**src/rtl/pe2_ntt_ctrl_if.sv**
```systemverilog
// Control/address bundle between the NTT sequencer and its memories / butterfly unit.
// Latency: none (pure signal grouping).
// Backpressure: none; the sequencer free-runs once a transform is accepted.
interface pe2_ntt_ctrl_if #(
  parameter int N_LOG = 8
);
  logic             start;
  logic             mode;
  logic             busy;
  logic             done;
  logic [N_LOG-1:0] stage;
  logic             rd_en;
  logic [N_LOG-1:0] rd_addr_u;
  logic [N_LOG-1:0] rd_addr_v;
  logic [N_LOG-1:0] tw_addr;
  logic             pe_sel_ntt;
  logic             wr_en;
  logic [N_LOG-1:0] wr_addr_u;
  logic [N_LOG-1:0] wr_addr_v;

  // Controller side: takes start/mode, drives strobes and addresses.
  modport master (
    input  start, mode,
    output busy, done, stage, rd_en, rd_addr_u, rd_addr_v, tw_addr,
           pe_sel_ntt, wr_en, wr_addr_u, wr_addr_v
  );

  // Host/memory side.
  modport slave (
    output start, mode,
    input  busy, done, stage, rd_en, rd_addr_u, rd_addr_v, tw_addr,
           pe_sel_ntt, wr_en, wr_addr_u, wr_addr_v
  );
endinterface

```
**src/rtl/pe2_ntt_ctrl.sv**
```systemverilog
// Radix-2 NTT/INTT sequencer: issues N/2 butterflies per stage over N_LOG stages.
// Latency: rd_en one cycle after accepted start; wr_en trails rd_en by PE_LAT; done at 1+N_LOG*(N/2+PE_LAT).
// Backpressure: none; start is only sampled in IDLE, ignored while busy or in the DONE cycle.
module pe2_ntt_ctrl #(
  parameter int N_LOG  = 8,
  parameter int PE_LAT = 4
) (
  input  logic          clk,
  input  logic          rst,
  pe2_ntt_ctrl_if.master bus
);

  localparam int                DW     = (PE_LAT > 1) ? $clog2(PE_LAT) : 1;
  localparam logic [N_LOG-1:0]  J_LAST = N_LOG'((1 << (N_LOG - 1)) - 1);
  localparam logic [N_LOG-1:0]  S_LAST = N_LOG'(N_LOG - 1);
  localparam logic [DW-1:0]     D_LAST = DW'(PE_LAT - 1);

  typedef enum logic [1:0] {IDLE, ISSUE, DRAIN, DONE} state_t;

  state_t           state_q, state_d;
  logic [N_LOG-1:0] j_q, j_d;
  logic [N_LOG-1:0] stage_q, stage_d;
  logic [DW-1:0]    dcnt_q, dcnt_d;
  logic             sel_q, sel_d;

  logic [N_LOG-1:0] u_q, v_q, tw_q;
  logic [N_LOG-1:0] sh, twsh, span, grp, u_c, v_c, tw_c;
  logic             rd_en;

  logic             wen_pipe_q [PE_LAT];
  logic [N_LOG-1:0] wu_pipe_q  [PE_LAT];
  logic [N_LOG-1:0] wv_pipe_q  [PE_LAT];

  // State, counters and the latched mode.
  always_ff @(posedge clk or negedge rst) begin
    if (!rst) begin
      state_q <= IDLE;
      j_q     <= '0;
      stage_q <= '0;
      dcnt_q  <= '0;
      sel_q   <= 1'b0;
    end else begin
      state_q <= state_d;
      j_q     <= j_d;
      stage_q <= stage_d;
      dcnt_q  <= dcnt_d;
      sel_q   <= sel_d;
    end
  end

  // Next-state: issue N/2 butterflies, drain PE_LAT cycles, repeat per stage.
  always_comb begin
    state_d = state_q;
    j_d     = j_q;
    stage_d = stage_q;
    dcnt_d  = dcnt_q;
    sel_d   = sel_q;
    unique case (state_q)
      IDLE: begin
        if (bus.start) begin
          state_d = ISSUE;
          j_d     = '0;
          stage_d = '0;
          sel_d   = bus.mode;
        end
      end
      ISSUE: begin
        if (j_q == J_LAST) begin
          state_d = DRAIN;
          dcnt_d  = '0;
        end else begin
          j_d = j_q + N_LOG'(1);
        end
      end
      DRAIN: begin
        if (dcnt_q == D_LAST) begin
          if (stage_q == S_LAST) begin
            state_d = DONE;
          end else begin
            state_d = ISSUE;
            stage_d = stage_q + N_LOG'(1);
            j_d     = '0;
          end
        end else begin
          dcnt_d = dcnt_q + DW'(1);
        end
      end
      DONE:    state_d = IDLE;
      default: state_d = IDLE;
    endcase
  end

  // Butterfly addressing: forward spans shrink per stage, inverse spans grow.
  always_comb begin
    sh   = sel_q ? stage_q : (S_LAST - stage_q);
    twsh = sel_q ? (S_LAST - stage_q) : stage_q;
    span = N_LOG'(1) << sh;
    grp  = j_q >> sh;
    u_c  = ((grp << sh) << 1) | (j_q & (span - N_LOG'(1)));
    v_c  = u_c + span;
    tw_c = (N_LOG'(1) << twsh) + grp;
  end

  assign rd_en = (state_q == ISSUE);

  // Remember the last issued addresses so the buses are stable between bursts.
  always_ff @(posedge clk or negedge rst) begin
    if (!rst) begin
      u_q  <= '0;
      v_q  <= '0;
      tw_q <= '0;
    end else if (rd_en) begin
      u_q  <= u_c;
      v_q  <= v_c;
      tw_q <= tw_c;
    end
  end

  // Write-back pipeline mirrors the butterfly datapath latency.
  always_ff @(posedge clk or negedge rst) begin
    if (!rst) begin
      for (int k = 0; k < PE_LAT; k++) begin
        wen_pipe_q[k] <= 1'b0;
        wu_pipe_q[k]  <= '0;
        wv_pipe_q[k]  <= '0;
      end
    end else begin
      wen_pipe_q[0] <= rd_en;
      wu_pipe_q[0]  <= rd_en ? u_c : u_q;
      wv_pipe_q[0]  <= rd_en ? v_c : v_q;
      for (int k = 1; k < PE_LAT; k++) begin
        wen_pipe_q[k] <= wen_pipe_q[k-1];
        wu_pipe_q[k]  <= wu_pipe_q[k-1];
        wv_pipe_q[k]  <= wv_pipe_q[k-1];
      end
    end
  end

  assign bus.busy       = (state_q != IDLE);
  assign bus.done       = (state_q == DONE);
  assign bus.stage      = stage_q;
  assign bus.rd_en      = rd_en;
  assign bus.rd_addr_u  = rd_en ? u_c  : u_q;
  assign bus.rd_addr_v  = rd_en ? v_c  : v_q;
  assign bus.tw_addr    = rd_en ? tw_c : tw_q;
  assign bus.pe_sel_ntt = sel_q;
  assign bus.wr_en      = wen_pipe_q[PE_LAT-1];
  assign bus.wr_addr_u  = wu_pipe_q[PE_LAT-1];
  assign bus.wr_addr_v  = wv_pipe_q[PE_LAT-1];

endmodule

```
**src/flat_wrapper.sv**
```systemverilog
// flat-port wrapper written by rule: the top's interface ports become plain ports
module pe2_ntt_ctrl_flat 
#(
  parameter int N_LOG  = 8,
  parameter int PE_LAT = 4
)
  (clk, rst, bus_start, bus_mode, bus_busy, bus_done, bus_stage, bus_rd_en, bus_rd_addr_u, bus_rd_addr_v, bus_tw_addr, bus_pe_sel_ntt, bus_wr_en, bus_wr_addr_u, bus_wr_addr_v);
  pe2_ntt_ctrl_if #(.N_LOG(N_LOG)) bus_i ();
  input  logic clk;
  input  logic rst;
  input wire logic [$bits(bus_i.start)-1:0] bus_start;
  input wire logic [$bits(bus_i.mode)-1:0] bus_mode;
  output wire logic [$bits(bus_i.busy)-1:0] bus_busy;
  output wire logic [$bits(bus_i.done)-1:0] bus_done;
  output wire logic [$bits(bus_i.stage)-1:0] bus_stage;
  output wire logic [$bits(bus_i.rd_en)-1:0] bus_rd_en;
  output wire logic [$bits(bus_i.rd_addr_u)-1:0] bus_rd_addr_u;
  output wire logic [$bits(bus_i.rd_addr_v)-1:0] bus_rd_addr_v;
  output wire logic [$bits(bus_i.tw_addr)-1:0] bus_tw_addr;
  output wire logic [$bits(bus_i.pe_sel_ntt)-1:0] bus_pe_sel_ntt;
  output wire logic [$bits(bus_i.wr_en)-1:0] bus_wr_en;
  output wire logic [$bits(bus_i.wr_addr_u)-1:0] bus_wr_addr_u;
  output wire logic [$bits(bus_i.wr_addr_v)-1:0] bus_wr_addr_v;
  assign bus_i.start = bus_start;
  assign bus_i.mode = bus_mode;
  assign bus_busy = bus_i.busy;
  assign bus_done = bus_i.done;
  assign bus_stage = bus_i.stage;
  assign bus_rd_en = bus_i.rd_en;
  assign bus_rd_addr_u = bus_i.rd_addr_u;
  assign bus_rd_addr_v = bus_i.rd_addr_v;
  assign bus_tw_addr = bus_i.tw_addr;
  assign bus_pe_sel_ntt = bus_i.pe_sel_ntt;
  assign bus_wr_en = bus_i.wr_en;
  assign bus_wr_addr_u = bus_i.wr_addr_u;
  assign bus_wr_addr_v = bus_i.wr_addr_v;
  pe2_ntt_ctrl #(.N_LOG(N_LOG), .PE_LAT(PE_LAT)) u_core (.clk(clk), .rst(rst), .bus(bus_i));
endmodule
```
**config.mk**
```make
export PLATFORM = ihp-sg13g2
export DESIGN_NAME = pe2_ntt_ctrl_flat
export DESIGN_NICKNAME = d
export VERILOG_FILES = /design/src/rtl/pe2_ntt_ctrl_if.sv /design/src/rtl/pe2_ntt_ctrl.sv /design/src/flat_wrapper.sv
export SDC_FILE = /design/constraint.sdc
export NUM_CORES = 1
export LEC_CHECK = 0
export BUFFER_PORTS_ARGS = -buffer_cell sg13g2_buf_2
export CAP_MARGIN = 20
export CORE_ASPECT_RATIO = 0.5
export CORE_UTILIZATION = 52
export DETAILED_ROUTE_END_ITERATION = 16
export PLACE_DENSITY_LB_ADDON = 0.15
export SLEW_MARGIN = 20
export SYNTH_ARGS = -nofsm -noshare
export SYNTH_HDL_FRONTEND = slang
export SYNTH_SLANG_ARGS = --single-unit
```
**constraint.sdc**
```tcl
create_clock -name clk -period 1.4 [get_ports clk]
set_clock_uncertainty 0.2 [all_clocks]
set_input_delay 0 -clock clk [delete_from_list [all_inputs] [get_ports clk]]
set_output_delay 0 -clock clk [all_outputs]
set_load 0.02 [all_outputs]
```
==> flow_summary.ini, run 1 <==
[run_status]
outcome = finished with violations
violations = negative hold slack, max-fanout violations, negative setup slack

[detailed_routing]
drc = 0
drt_iter0_drc = 220
postRouteAntennaNets = 0
drt-total-wl_mm = 17.1
viasPerCell = 5.83
via_count = 4019
wl_per_cell_um = 24.8
drtPass1Iterations = 4

[timing]
fmax_mhz = 531
slew_headroom_pct = 89.3
layout_min_cycle_time_ns = 1.88
fin_ws_ns = -0.485
fin_hold_ws_ns = -0.00477
finalHoldViolCount = 3
setup_violations = 54
worstMarginPinSlew_ns = 0.268
timing.final.max_slew_violations = 0
period_share_pct = 135
rsz0062_at_grt = true
drv_fanout = 1
setup_tns_ns = -13.84

[finish]
drive_gt1_share_pct = 25.7
areaGrowthSynthToFinish_pct = 41.9
n_fill_cell = 604
final_util_pct = 75.3
final_nets = 680
instances_no_fill = 689
diodes = 0

[pwr]
ir_worst_vdd_mv = 9.37
p_leak_nw = 350
cellPowerDensity_mw_per_mm2 = 540

[die]
die_h_um = 124
initial_core_util_pct = 53.1
core_area_sq_mm = 0.0154
ios = 57
rows = 23
dieArea_sq_mm = 0.0262
taps = 0
fp.dieW_um = 212

[yosys]
synth.most_common_cell = dfrbpq_1
synth_fp_nets = 437
postSynthAreaPerCell_sq_um = 18.8
synth_area_leaders = dfrbpq_1, nor2_1, o21ai_1, mux2_1, nand2_1
yosys.area.top_type = dfrbpq_1
netlist_area_sq_mm = 0.00815
synthFlopType = dfrbpq_1
synth.distinct_cells = 32
synth_top_area_share_pct = 58.3
yosysWarnings = 1
synth.top_cells.by_count = dfrbpq_1, nor2_1, o21ai_1
synth_seq_area_share_pct = 58.3
synth_cells = 433
synth_seq_cells = 97

[clocking]
clockBufferDepth = 2
numCtsBuffers = 17
clk_pin_slew_ns = 0.03
htreeDepth = 4
ctsRootBufferMaster = buf_8
clk_latency_ns = 0.29
cts_tree = built
cts.sinks = 97

[grt]
grt_pass1_vias = 4074
busiest_layer = Metal2
antenna_found_initial = 0
grt_max_degree = 17
use_metal3_pct = 12.9
grt_pass1_wl_mm = 26.3
use_metal4_pct = 0.221
track_usage_pct = 8.53
grtUsagemetal2_pct = 22.0
gr-total-overflow = 0

[min_path]
hold_path_startpoint = u_core.wv_pipe_q[11]
worstHoldPathType = reg2reg

[place]
place_hpwl_mm = 11.8
dp_cells = 587
dp_slack_ns = -0.199
port-buffer-count = 56
gp_routability_congestion = 0.503

[worst_setup_path]
critical_path_class = reg2out
crit_fanout = 8
cp_slowest_stage_delay_ns = 0.22
worstPathRequired_ns = 1.20
reg2reg_from = u_core.bus.pe_sel_ntt
critical_path_arrival_ns = 1.68
crit_start = u_core.bus.pe_sel_ntt
end_kind = output pin
worstSetupStartpointType = flop
path_cells = buf_8 > buf_16 > xor2_1 > buf_1 > o21ai_1 > a22oi_1 > buf_1 > o21ai_1 > a21o_1 > buf_2
slowest_stage = xor2_1

[run]
maxCapViolations = 0
-- final timing paths --
path | to | slack, ns | depth (start not counted)
hold reg to reg | u_core.bus.wr_addr_v[3] | -0.005 | 0
setup / recovery | bus_tw_addr[1] | -0.48 | 10
hold / removal | u_core.bus.wr_addr_v[3] | -0.005 | 0
setup reg to reg | u_core.tw_q[1] | -0.28 | 10
min in group asynchronous | u_core.u_q[4] | 0.11 | 2
max in group asynchronous | u_core.u_q[5] | 0.40 | 4
-- sequential cells by signal, indices dropped and copies added (netlist names) --
| signal | flops |
|---|---|
| u_core.wv_pipe_q | 24 |
| u_core.wu_pipe_q | 16 |
| u_core.bus.stage | 8 |
| u_core.bus.wr_addr_u | 8 |
| u_core.bus.wr_addr_v | 8 |
| u_core.j_q | 8 |
| u_core.tw_q | 8 |
| u_core.u_q | 8 |
| u_core.wen_pipe_q | 3 |
| u_core.dcnt_q | 2 |
| u_core.state_q | 2 |
| u_core.bus.pe_sel_ntt | 1 |
| u_core.bus.wr_en | 1 |
-- kinds of logic after synthesis --
kind of cell	synth area share, %
DFF	58.3
muxes	4.99
and+or+nand+nor	17.6
buffers and inverters	5.81
xor gates and xnor gates	2.85
AOI/OAI and AO/OA	10.4
-- critical path: cells and delay by family, from the launching register on --
kind	cells	cell delay, ns
buffers and inverters	5	0.51
AOI/OAI and AO/OA	4	0.47
xor gates and xnor gates	1	0.22
DFF	1	0.21
-- final cells by class --
type	instances	area, sq um	area share, %
clock buffer	17	749	6.48
clock inverter	15	81.6	0.706
timing repair buffer	265	2750	23.8
inverter	21	122	1.05
sequential	97	4770	41.3
multi-input combinational	274	3090	26.7
-- metal layers --
layer,share of wire [%],wire (um)
Metal4,4.3,743
Metal3,42,7110
Metal5,0,0
Metal2,54,9260
-- repair_timing --
item                                   4_1_cts  5_1_grt
pin swaps                                   21       34
endpoints found under the hold margin       55        1
gates resized for setup                     35       57
setup endpoints to repair                   60       67
setup buffers                               27       21
hold buffers                                34        1
-- stage by stage --
stage / hold WS (ns) / instance area (sq um) / total power, W
2_1_floorplan: -0.103 / 8230 / 0.00361
3_3_place_gp: -0.0161 / 9400 / 0.00365
3_5_place_dp: -0.0158 / 9400 / 0.00365
4_1_cts: 0.000258 / 11200 / 0.00626
5_1_grt: -0.000945 / 11600 / 0.00641
6_report: -0.00477 / 11600 / 0.00624
-- placed cells by master (no fill, tap or decap), types with 20 or more instances in the layout --
cell type        n
buf_1          125
buf_2           84
dfrbpq_1        85
nor2_1          29
nand2_1         22
o21ai_1         29
buf_8           20
dlygate4sd3_1   35
inv_1           34
-- where the power goes --
part	switching [W]	total, W	internal, W
registers	0	0.00358	0.00358
logic	0.0000396	0.0000544	0.0000147
clock network	0.000866	0.00261	0.00174
No activity file was read; power rests on OpenSTA's default activity.
==> run 2: changes to the inputs <==
Settings changed: CORE_UTILIZATION 52 to 50, REMOVE_ABC_BUFFERS set to 1.
==> flow_summary.ini, run 2 (same netlist as run 1, synthesis figures left out) <==
[worst_setup_path]
crit_top_cell = a221oi_1
crit_start = u_core.bus.pe_sel_ntt
critical_path_class = reg2out
reg2reg_depth = 10
critical_path_arrival_ns = 1.69
path_cells = xnor2_1 > mux4_1 > a221oi_1 > nor2_2 > a221oi_1 > a21oi_1 > buf_2
reg2reg_from = u_core.bus.pe_sel_ntt
worstPathRequired_ns = 1.20
r2r-end = u_core.wv_pipe_q[30]
crit_fanout = 3
slowest_stage = mux4_1
r2r_slack_ns = -0.31
worstSetupStartpointType = flop
end_kind = output pin
cp_slowest_stage_delay_ns = 0.28

[finish]
fin_area_sq_mm = 0.0114
layout_commonest_cell = buf_1
instances_no_fill = 684
drive_gt1_share_pct = 22.7
regMostFlops = u_core.wv_pipe_q
n_fill_cell = 671
areaGrowthSynthToFinish_pct = 39.6
final_cell_mix = buf_1, dfrbpq_1, buf_2
diodes = 0
reg_top3 = u_core.wv_pipe_q x24, u_core.wu_pipe_q x16
largest_reg_flops = 24
final_nets = 675

[detailed_routing]
wl_metal2_mm = 9.41
metal3WireLength_mm = 7.13
wl_metal4_um = 797
drt_iter0_drc = 221
via_count = 3998
wl_per_cell_um = 25.3
drt-total-wl_mm = 17.3
postRouteAntennaNets = 0
drtPass1Iterations = 5
drc = 0
viasPerCell = 5.85

[timing]
layout_min_cycle_time_ns = 1.89
fin_hold_ws_ns = -0.00604
drv_fanout = 1
fin_ws_ns = -0.494
finalHoldViolCount = 3
setup_violations = 50
slew_headroom_pct = 90.2
worstMarginPinSlew_ns = 0.246
rsz0062_at_grt = true
period_share_pct = 135
timing.final.max_slew_violations = 0
fmax_mhz = 528

[die]
die_h_um = 125
ios = 57
fp.dieW_um = 216
rows = 23
core_area_sq_mm = 0.0156
taps = 0
initial_core_util_pct = 52.1
dieArea_sq_mm = 0.0270

[place]
port-buffer-count = 56
place_hpwl_mm = 12.1
gp_routability_congestion = 0.495
placed_area_sq_mm = 0.00941
dp_cells = 592

[min_path]
hold_depth = 0
min_to = u_core.wen_pipe_q[2]
hold_path_startpoint = u_core.wen_pipe_q[3]
worstHoldPathType = reg2reg

[clocking]
clockBufferDepth = 2
clk_latency_ns = 0.29
numCtsBuffers = 17
cts_tree = built
htreeDepth = 4
ctsRootBufferMaster = buf_8
clk_pin_slew_ns = 0.03
cts.sinks = 97

[run]
maxCapViolations = 0

[pwr]
clkPwrFrac_pct = 41.9
p_leak_nw = 368
p_int_w = 0.00533
ir_worst_vdd_mv = 6.76
p_comb_share_pct = 0.9
p_sw_w = 0.000913
seqPwrFrac_pct = 57.3
cellPowerDensity_mw_per_mm2 = 549
switching_share_pct = 14.6

[grt]
grt_max_degree = 17
gr-total-overflow = 0
track_usage_pct = 8.54
antenna_found_initial = 0
grt_pass1_vias = 4074
grt_pass1_wl_mm = 26.7

[run_status]
violations = negative hold slack, max-fanout violations, negative setup slack
outcome = finished with violations
==> run 2: cell count changes in the layout (fill, tap and decap cells not counted), sizes merged <==
| cell | before | now |
|---|---|---|
| buf | 247 | 242 |
==> run 2: cell type report <==
type	instances	area (sq um)	area share (%)
clock inverters	15	81.6	0.718
repair buffers	260	2620	23.0
inverters	21	116	1.02
clock buffers	17	749	6.59
multi-input cells	274	3040	26.7
flip-flops and latches	97	4770	41.9
==> run 2: power by group through the flow <==
stage               Combinational [W]  Sequential (W)  Clock, W
global route                0.0000601         0.00357   0.00277
global placement            0.0000457         0.00360         0
finish                      0.0000533         0.00357   0.00261
floorplan                0.0000000385         0.00361         0
detailed placement          0.0000479         0.00360         0
CTS                         0.0000532         0.00357   0.00264
==> run 2: repair_timing <==
action	4_1_cts	5_1_grt
pin swaps	27	25
hold endpoints to repair	64	1
setup buffers	19	12
setup endpoints to repair	61	68
hold buffers	34	1
resized for setup	48	25
==> run 2: stage by stage <==
stage / TNS (ns) / setup WS, ns / power [W] / util [%] / hold WS [ns]
2_1_floorplan: -30.95 / -0.893 / 0.00361 / - / -0.103
3_3_place_gp: -6.41 / -0.195 / 0.00365 / 60.1 / -0.0162
3_5_place_dp: -9.25 / -0.260 / 0.00365 / 60.1 / -0.0158
4_1_cts: -12.16 / -0.470 / 0.00627 / 71.4 / 0.00115
5_1_grt: -19.30 / -0.595 / 0.00640 / 72.7 / 0.00297
6_report: -13.96 / -0.494 / 0.00624 / 72.7 / -0.00604
==> run 2: per-layer routing <==
| layer | part of all wire [%] | global-route usage [%] | vias to the layer above |
|---|---|---|---|
| Metal1 | - | - | 2054 |
| Metal2 | 54 | 21.8 | 1815 |
| Metal3 | 41 | 13.1 | 127 |
| Metal4 | 4.6 | 0.148 | 2 |
| Metal5 | 0.0058 | 0 | - |
==> run 2: worst max path at each step <==
stage                                      end  cells past startpoint
after global routing            bus_tw_addr[3]                      7
after CTS                       bus_tw_addr[2]                      8
after floorplan                 u_core.tw_q[3]                      6
final                           bus_tw_addr[3]                      7
after detailed placement  u_core.wv_pipe_q[31]                      9
after global placement    u_core.wv_pipe_q[28]                     10
==> run 2: worst max-delay path, delay by kind of cell, from the launching register on <==
family | cells | cell delay (ns)
multiplexers | 1 | 0.28
AND/OR/NAND/NOR | 1 | 0.10
flip-flops | 1 | 0.20
AO/OA/AOI/OAI | 3 | 0.53
XOR/XNOR | 1 | 0.18
buffers and inverters | 1 | 0.12
==> run 3: changes to the inputs <==
Settings changed: ABC_AREA set to 1.
==> flow_summary.ini, run 3 <==
[finish]
reg_top3 = u_core.wv_pipe_q x24, u_core.wu_pipe_q x16
largest_reg_flops = 24
multi_input_area_sq_mm = 0.00268
regMostFlops = u_core.wv_pipe_q
seqCellArea_sq_mm = 0.00476
fin_area_sq_mm = 0.0116
layout_commonest_cell = buf_1
final_nets = 758
diodes = 0
drive_gt1_share_pct = 29.2
final_cell_mix = buf_1, dfrbpq_1, buf_2
n_fill_cell = 554
areaGrowthSynthToFinish_pct = 51.7

[yosys]
synth.distinct_cells = 26
postSynthAreaPerCell_sq_um = 16.9
synth.top_cells.by_count = dfrbpq_1, nand2_1, inv_1
yosysWarnings = 1
synth_seq_cells = 97
yosys.area.top_type = dfrbpq_1
synth_comb_area_leader = simple AND/OR/NAND/NOR gates
synth_top_area_share_pct = 62.2
synth.most_common_cell = dfrbpq_1
synthSimpleGateAreaFrac_pct = 20.9
synth-compound-area-share_pct = 8.63
netlist_area_sq_mm = 0.00764
synthXorXnorAreaFrac_pct = 0.950
muxShareOfSynthArea_pct = 0.237
synth_cells = 453
synthFlopType = dfrbpq_1
synth_seq_area_share_pct = 62.2
synth_area_leaders = dfrbpq_1, nand2_1, inv_1, nor2_1, a21oi_1

[detailed_routing]
wl_per_cell_um = 21.6
routed.top_layer = Metal5
drc = 0
via_count = 4086
drtPass1Iterations = 4
wl_metal2_mm = 9.10
drt-total-wl_mm = 16.6
drt_iter0_drc = 193
metal3WireLength_mm = 6.89
viasPerCell = 5.33
wl_metal4_um = 553
postRouteAntennaNets = 0

[clocking]
ctsRootBufferMaster = buf_8
htreeDepth = 4
cts_tree = built
clk_latency_ns = 0.30
clk_pin_slew_ns = 0.03
numCtsBuffers = 17
cts.sinks = 97
clockBufferDepth = 2

[pwr]
clkPwrFrac_pct = 41.6
p_leak_nw = 290
p_sw_w = 0.000904
cellPowerDensity_mw_per_mm2 = 540
switching_share_pct = 14.5
seqPwrFrac_pct = 57.5
ir_worst_vdd_mv = 36.8
p_comb_share_pct = 0.9
p_int_w = 0.00535

[timing]
fin_ws_ns = -0.816
setup_tns_ns = -26.09
period_share_pct = 158
setup_violations = 62
worstMarginPinSlew_ns = 0.236
layout_min_cycle_time_ns = 2.22
rsz0062_at_grt = true
timing.final.max_slew_violations = 0
finalHoldViolCount = 0
fmax_mhz = 451
slew_headroom_pct = 90.6
drv_fanout = 1

[worst_setup_path]
cp_slowest_stage_delay_ns = 0.19
worstSetupStartpointType = flop
critical_path_arrival_ns = 2.02
path_cells = buf_1 > nand2_2 > o21ai_1 > nand2_2 > buf_1 > nor2_2 > nand2_1 > a21oi_1 > nor2_2 > nand2_2 > nand2_1 > nand3_1 > nand3_1 > nand2_1 > nor2b_1 > nor2b_1 > buf_2
crit_fanout = 6
reg2reg_depth = 17
r2r-end = u_core.wv_pipe_q[31]
reg2reg_from = u_core.bus.stage[5]
r2r_slack_ns = -0.60
critical_path_class = reg2out
end_kind = output pin
slowest_stage = dfrbpq_2
worstPathRequired_ns = 1.20

[run_status]
outcome = finished with violations
violations = max-fanout violations, negative setup slack

[die]
die_h_um = 122
ios = 57
core_area_sq_mm = 0.0145
initial_core_util_pct = 52.7
fp.dieW_um = 210
rows = 22
taps = 0
dieArea_sq_mm = 0.0257

[place]
gp_routability_congestion = 0.484
place_hpwl_mm = 10.8
port-buffer-count = 56
dp_slack_ns = -0.462
placed_area_sq_mm = 0.00918

[grt]
grt_pass1_vias = 4145
track_usage_pct = 8.66
antenna_found_initial = 0
grt_max_degree = 17
gr-total-overflow = 0
grt_pass1_wl_mm = 26.2

[run]
maxCapViolations = 0

[min_path]
hold_depth = 0
min_to = u_core.bus.wr_addr_u[3]
worstHoldPathType = reg2reg
hold_path_startpoint = u_core.wu_pipe_q[11]
-- run 3: cell count changes after synthesis, sizes merged, moves of 10 or more --
cell | before | now
nor2 | 39 | 52
buf | 41 | 24
and2 | 16 | 2
mux2 | 14 | 1
nand2 | 27 | 78
o21ai | 29 | 19
inv | 21 | 66
a21oi | 19 | 30
-- run 3: routing by layer --
metal / vias to the layer above / track usage, %
Metal4: 4 / 0.138
Metal5: - / 0
Metal3: 104 / 13.2
Metal1: 2146 / -
Metal2: 1832 / 22.4
-- run 3: critical path, delay by kind of cell, from the launching register on --
kind	cells	cell delay, ns
buffers and inverters	3	0.30
DFF	1	0.19
AOI/OAI and AO/OA	2	0.29
and+or+nand+nor	12	0.93
-- run 3: power groups by stage --
stage / logic, W / registers, W / clock network [W]
2_1_floorplan: 0.0000000355 / 0.00363 / 0
3_3_place_gp: 0.0000497 / 0.00362 / 0
3_5_place_dp: 0.0000504 / 0.00362 / 0
4_1_cts: 0.0000560 / 0.00359 / 0.00264
5_1_grt: 0.0000620 / 0.00359 / 0.00277
6_report: 0.0000557 / 0.00360 / 0.00261
-- run 3: stage by stage --
| step | hold WS (ns) | instances | power [W] | util, % |
|---|---|---|---|---|
| 3_5_place_dp | -0.0158 | 642 | 0.00368 | 63.4 |
| 5_1_grt | 0.00620 | 767 | 0.00643 | 80.0 |
| 6_report | 0.00185 | 767 | 0.00626 | 80.0 |
| 3_3_place_gp | -0.0198 | 642 | 0.00367 | 63.4 |
| 2_1_floorplan | -0.103 | 429 | 0.00363 | - |
| 4_1_cts | 0.000815 | 762 | 0.00629 | 78.5 |
-- run 3: how the worst max path moves through the flow --
| stage | from | end | slack (ns) |
|---|---|---|---|
| 2_1_floorplan | u_core.bus.pe_sel_ntt | u_core.wv_pipe_q[31] | -0.84 |
| 3_3_place_gp | u_core.bus.stage[4] | u_core.u_q[4] | -0.45 |
| 3_5_place_dp | u_core.bus.stage[4] | u_core.wv_pipe_q[31] | -0.46 |
| 4_1_cts | u_core.bus.stage[5] | bus_rd_addr_u[4] | -0.71 |
| 5_1_grt | u_core.bus.stage[5] | bus_rd_addr_v[7] | -0.97 |
| 6_report | u_core.bus.stage[5] | bus_rd_addr_v[7] | -0.82 |
-- run 3: final cells by class --
| type | count | share of cell area [%] |
|---|---|---|
| Multi-Input combinational cell | 266 | 23.1 |
| Timing Repair Buffer | 306 | 25.3 |
| Clock buffer | 17 | 6.46 |
| Clock inverter | 15 | 0.704 |
| Inverter | 66 | 3.36 |
| Sequential cell | 97 | 41.1 |
-- run 3: logic make-up after synthesis --
group | after synthesis
buffers and inverters | 90
xor gates and xnor gates | 5
muxes | 1
and+or+nand+nor | 192
AOI/OAI and AO/OA | 68
DFF | 97
-- run 3: what timing repair did --
action | in CTS | in global routing
setup endpoints to repair | 66 | 69
setup buffers | 70 | 25
gates cloned | 0 | 0
endpoints found under the hold margin | 58 | 1
pin swaps | 35 | 41
hold buffers | 42 | 1
resized for setup | 81 | 45
